**config.mk**
```make
export PLATFORM = ihp-sg13g2
export DESIGN_NAME = ta_adc_pack
export DESIGN_NICKNAME = d
export VERILOG_FILES = /design/src/rtl/ta_adc_pack.sv
export SDC_FILE = /design/constraint.sdc
export NUM_CORES = 1
export LEC_CHECK = 0
export BUFFER_PORTS_ARGS = -buffer_cell sg13g2_buf_2
export CAP_MARGIN = 20
export CORE_AREA = 20 20 163 308
export DETAILED_ROUTE_END_ITERATION = 6
export DIE_AREA = 0 0 183 328
export PLACE_DENSITY = 0.73
export SKIP_LAST_GASP = 1
export SLEW_MARGIN = 30
export SYNTH_ARGS = -nofsm -noshare
export SYNTH_HDL_FRONTEND = slang
export SYNTH_SLANG_ARGS = --single-unit
```
**constraint.sdc**
```tcl
create_clock -name clk250 -period 6.6 [get_ports clk250]
set_input_delay 0 -clock clk250 [delete_from_list [all_inputs] [get_ports clk250]]
set_output_delay 0 -clock clk250 [all_outputs]
set_load 0.005 [all_outputs]
```
**src/rtl/ta_adc_pack.sv**
```systemverilog
`default_nettype none
// ============================================================================
// Module   : ta_adc_pack
// Brief    : Multi-channel, trigger-gated ADC sample packer with decimation.
//            Packs PACK accepted samples per channel into one merge word and
//            emits cap_len words per capture window (single-shot or
//            continuous re-arm).
// Revision : 1.0 - initial release
// ============================================================================
module ta_adc_pack #(
    parameter int ADC_W = 14,
    parameter int CH    = 2,
    parameter int PACK  = 4,
    parameter int CNT_W = 16
) (
    input  logic                      clk250,
    input  logic                      rst,
    input  logic [CH*ADC_W-1:0]       adc_data,
    input  logic [CH-1:0]             adc_of,
    input  logic                      adc_vld,
    input  logic                      cap_trig,
    input  logic                      cap_abort,
    input  logic                      cap_mode,
    input  logic [CNT_W-1:0]          cap_len,
    input  logic [7:0]                cap_dec,
    output logic [CH*PACK*ADC_W-1:0]  merge_data,
    output logic                      merge_datv,
    output logic [CH-1:0]             merge_of,
    output logic                      cap_busy,
    output logic                      cap_cmpt,
    output logic                      cap_ovr
);

    localparam int c_IDX_W  = $clog2(PACK);
    localparam int c_WORD_W = CH * PACK * ADC_W;
    localparam logic [c_IDX_W-1:0] c_IDX_LAST = c_IDX_W'(PACK - 1);

    localparam logic [0:0] S_IDLE = 1'b0;
    localparam logic [0:0] S_RUN  = 1'b1;

    logic [0:0]          r_state;
    logic                r_trig_d;
    logic [CNT_W-1:0]    r_len;
    logic [7:0]          r_dec;
    logic [7:0]          r_dec_cnt;
    logic [c_IDX_W-1:0]  r_idx;
    logic [CNT_W-1:0]    r_wcnt;
    logic [c_WORD_W-1:0] r_pack;
    logic [CH-1:0]       r_of_acc;

    logic                w_trig_edge;
    logic                w_accept;
    logic                w_last;
    logic                w_win_end;
    logic [CNT_W-1:0]    w_wcnt_inc;
    logic [c_WORD_W-1:0] w_pack_nxt;
    logic [CH-1:0]       w_of_nxt;

    assign w_trig_edge = cap_trig & ~r_trig_d;
    assign w_accept    = (r_state == S_RUN) & adc_vld & (r_dec_cnt == 8'd0);
    assign w_last      = w_accept & (r_idx == c_IDX_LAST);
    assign w_wcnt_inc  = r_wcnt + 1'b1;
    assign w_win_end   = w_last & (w_wcnt_inc == r_len);
    assign w_of_nxt    = r_of_acc | adc_of;

    // Pack buffer with the current sample of every channel dropped into slot k.
    always_comb begin
        w_pack_nxt = r_pack;
        for (int c = 0; c < CH; c++) begin
            w_pack_nxt[(c * PACK + int'(r_idx)) * ADC_W +: ADC_W] = adc_data[c * ADC_W +: ADC_W];
        end
    end

    // Capture control FSM, decimation, packing and output registers.
    always_ff @(posedge clk250 or posedge rst) begin
        if (rst) begin
            r_state    <= S_IDLE;
            r_trig_d   <= 1'b0;
            r_len      <= '0;
            r_dec      <= '0;
            r_dec_cnt  <= '0;
            r_idx      <= '0;
            r_wcnt     <= '0;
            r_pack     <= '0;
            r_of_acc   <= '0;
            merge_data <= '0;
            merge_datv <= 1'b0;
            merge_of   <= '0;
            cap_busy   <= 1'b0;
            cap_cmpt   <= 1'b0;
            cap_ovr    <= 1'b0;
        end else begin
            r_trig_d   <= cap_trig;
            merge_datv <= 1'b0;
            cap_cmpt   <= 1'b0;
            cap_ovr    <= 1'b0;
            case (r_state)
                S_IDLE: begin
                    if (w_trig_edge) begin
                        if (cap_len != '0) begin
                            r_len     <= cap_len;
                            r_dec     <= cap_dec;
                            r_dec_cnt <= '0;
                            r_idx     <= '0;
                            r_wcnt    <= '0;
                            r_of_acc  <= '0;
                            r_state   <= S_RUN;
                            cap_busy  <= 1'b1;
                        end else begin
                            cap_ovr <= 1'b1;
                        end
                    end
                end
                S_RUN: begin
                    if (w_trig_edge) begin
                        cap_ovr <= 1'b1;
                    end
                    // Abort takes priority over any acceptance on the same edge.
                    if (cap_abort) begin
                        r_state  <= S_IDLE;
                        cap_busy <= 1'b0;
                    end else if (w_accept) begin
                        r_dec_cnt <= r_dec;
                        r_pack    <= w_pack_nxt;
                        r_of_acc  <= w_of_nxt;
                        r_idx     <= r_idx + 1'b1;
                        if (w_last) begin
                            merge_data <= w_pack_nxt;
                            merge_of   <= w_of_nxt;
                            merge_datv <= 1'b1;
                            r_of_acc   <= '0;
                            r_idx      <= '0;
                            r_wcnt     <= w_wcnt_inc;
                            if (w_win_end) begin
                                cap_cmpt <= 1'b1;
                                if (!cap_mode || (cap_len == '0)) begin
                                    r_state  <= S_IDLE;
                                    cap_busy <= 1'b0;
                                end else begin
                                    // Continuous re-arm: fresh window parameters.
                                    r_len     <= cap_len;
                                    r_dec     <= cap_dec;
                                    r_wcnt    <= '0;
                                    r_dec_cnt <= '0;
                                end
                            end
                        end
                    end else if (adc_vld) begin
                        r_dec_cnt <= r_dec_cnt - 1'b1;
                    end
                end
                default: begin
                    r_state  <= S_IDLE;
                    cap_busy <= 1'b0;
                end
            endcase
        end
    end

endmodule
`default_nettype wire

```
==> impl_metrics.toml <==
[sta]
timing.clock.skew_ns = 0.00436
slew_violations = 0
worstMarginPinSlew_ns = 0.375
fin_tns_setup_ns = 0
whs_ns = 0.0312
fmax_ghz = 0.386
hold_violations = 0
finalSetupViolations = 0
setup_repair_after_global_routing_missed_its_margin = "no"
timing.final.crit_share = 0.393
timing.final.crit_period_ns = 2.59
slew-limit-headroom = 0.851
fanout_violations = 0

[die]
placement_rows = 75
coreArea_um2 = 40400
die_h_um = 328
boundaryPins = 178
die_w_um = 183
num_tap_cells = 0
die-area_um2 = 60000
starting_density_of_the_core = 0.497

[logic_synthesis]
post-synth-top-area-cell = "dfrbpq_1"
synth_simple_gate_area_frac = 0.0774
unique_cell_type_count_in_the_yosys_netlist = 35
syn_area_per_cell_um2 = 25.0
post_synth_main_area_contributors = "dfrbpq_1 (62%), mux2_1 (20%), a22oi_1 (1.2%), o21ai_1 (1.2%), buf_2 (1.2%)"
post_synth_inst_count = 802
synth.top_cell.area_share = 0.624
sequential_to_total_area_share_from_yosys_stat = 0.624
mappedNetlistArea_um2 = 20100
synth_nets = 862
synth_comb_area_leader = "multiplexers"
synth.mux.area_fraction = 0.203
synth-main-ff-cell = "dfrbpq_1"
yosys_warns = 1
synthXorXnorAreaFrac = 0.00867
area_fraction_in_compound_gates_after_synthesis = 0.0417
synth.ff_latch_count = 256

[pwr]
switching_power_uw = 852
irDropWorstVdd_mv = 1.44
swShare = 0.181
power_density_nw_per_um2 = 193
power.clock.fraction = 0.285
internal_power_mw = 3.86
p_comb_frac = 0.121
cellLeakagePower_nw = 1220
share_seq_of_total_power = 0.594

[worst_setup_path]
critical-path-top-cell-by-count = "buf_1"
timing.critical_path.cells = "or4_1 -> nor4_1 -> and3_1 -> buf_1 -> buf_1 -> buf_1 -> buf_1 -> buf_1 -> buf_1 -> mux2_1"
critical_path_peak_fanout = 8
criticalPathCategory = "register to register"
critical_path.startpoint_type = "register"
crit_path_top_delay_cell = "or4_1"
cpPeakStageDelay_ns = 0.30
worst_setup_path_end_kind = "register"
arrival_ns = 2.73
worst_ep_required_time_ns = 6.73

[clock_tree]
cts-root-to-sink-buffers = 3
cts-htree-levels = 3
cts.clk_slew.worst_paths_ns = 0.02
cts_buffers = 41
clock-root-buffer = "buf_16"
clock-sinks = 256
tritoncts_clock_tree = "done"
worstSkewPairLatency_ns = 0.25

[place]
place_congestion = 0.548
port_buffers = 177
detailedPlacementHpwl_mm = 28.2

[global_route]
antenna_found_initial = 0
first_pass_grt_wire_length_mm = 55.2
first_global_vias = 7306
largest_net_degree_at_the_start_of_global_routing = 9
grt.overflow.total = 0
groute.usage.overall = 0.0810

[detailed_routing]
ant_nets = 0
via_per_inst = 6.41
wl_mm = 37.2
drc = 0
dr.pass1.iters = 6
initialDrtViolationCount = 371
dr_total_vias = 7122
routed_wire_length_per_instance_um = 33.5

[layout]
antenna-diode-count = 0
num-fill-cells = 1825
nets = 1173
area_delta_synth_final_pct = 21.2
drive_gt1_frac = 0.207
layout_commonest_cell = "dfrbpq_1"
mostFrequentLayoutCells = "dfrbpq_1 (256), mux2_1 (220), buf_2 (177), buf_1 (95), dlygate4sd3_1 (57)"
utilization_of_the_core_after_routing = 0.603

[min_path]
timing.hold.worst.class = "primary input to async pin"

[run]
drv_cap = 0

[outcome]
outcome = "finished clean"
layout make-up:
class	count	area, µm²	area share
repair buffers	329	3230	0.132
clock buffers	41	1860	0.0764
multi-input cells	469	6640	0.273
inverters	16	87.1	0.00358
flip-flops and latches	256	12500	0.515
timing repair:
item / CTS / global route
setup buffers: 0 / 0
hold buffers: 57 / 0
hold endpoints to repair: 145 / 0
gates resized for setup: 0 / 0
state kept, by name, indices dropped and copies added (netlist names), 2 cells and up:
name,cells
merge_data,112
merge_of,2
r_dec,8
r_dec_cnt,8
r_idx,2
r_len,16
r_of_acc,2
r_pack,84
r_wcnt,16
path summary, 6_finish.rpt:
path	start	to	slack (ns)	cells past startpoint
max reg2reg	r_dec_cnt[0]	merge_data[71]	4.01	10
max	r_dec_cnt[0]	merge_data[71]	4.01	10
min reg2reg	r_of_acc[0]	r_of_acc[0]	0.28	2
min	rst	r_dec[5]	0.03	2
min in group clk250	cap_mode	r_state	0.15	4
max in group asynchronous	rst	merge_data[37]	4.95	9
worst max-delay path: cells and delay by family (launching register included):
family / cells / cell delay [ns]
AND/OR/NAND/NOR: 3 / 0.76
buffers and inverters: 6 / 1.27
multiplexers: 1 / 0.21
flip-flops: 1 / 0.22
per-layer routing:
metal   wire length (µm)  GRT usage  vias up
Metal4              1140   0.000446        2
Metal3             15200      0.113      144
Metal2             20900      0.223     3264
Metal5                12          0        -
Metal1                 -          -     3712
power by group through the flow:
stage          registers [mW]  logic [mW]  clock network (mW)
3_5_place_dp             2.81       0.545                   0
3_3_place_gp             2.80       0.533                   0
2_1_floorplan            2.77       0.485                   0
6_report                 2.79       0.570                1.34
4_1_cts                  2.80       0.571                1.36
5_1_grt                  2.83       0.623                1.41
kinds of logic (layout without fill, tap and decap cells):
logic type | after synthesis | in the layout
simple gates | 155 | 155
compound gates | 78 | 78
mux | 224 | 224
flops | 256 | 256
xor+xnor | 12 | 12
buf+inv | 77 | 386
per-stage QoR:
stage,cells,setup slack (ns),instance area (µm²),power [mW]
floorplan,802,2.07,20100,3.25
global placement,1013,4.04,21600,3.34
detailed placement,1013,4.01,21600,3.36
CTS,1111,4.01,24400,4.72
global route,1111,3.84,24400,4.86
finish,1111,4.01,24400,4.71
Yosys cell counts, types with 6 or more instances:
cell type    n
nor4_1       7
a22oi_1     23
nor3_1       8
xnor2_1      6
nor2_1      15
o21ai_1     27
nor2b_1     10
nand3b_1    13
and2_1       6
nand2b_1     9
buf_4        6
inv_1       16
nand3_1     16
dfrbpq_1   256
buf_2       26
buf_1       18
a21oi_1      6
a21o_1      17
nand2_1     28
xor2_1       6
nand4_1     18
or4_1        8
buf_8        6
mux2_1     220
(Power assumes the default switching activity.)
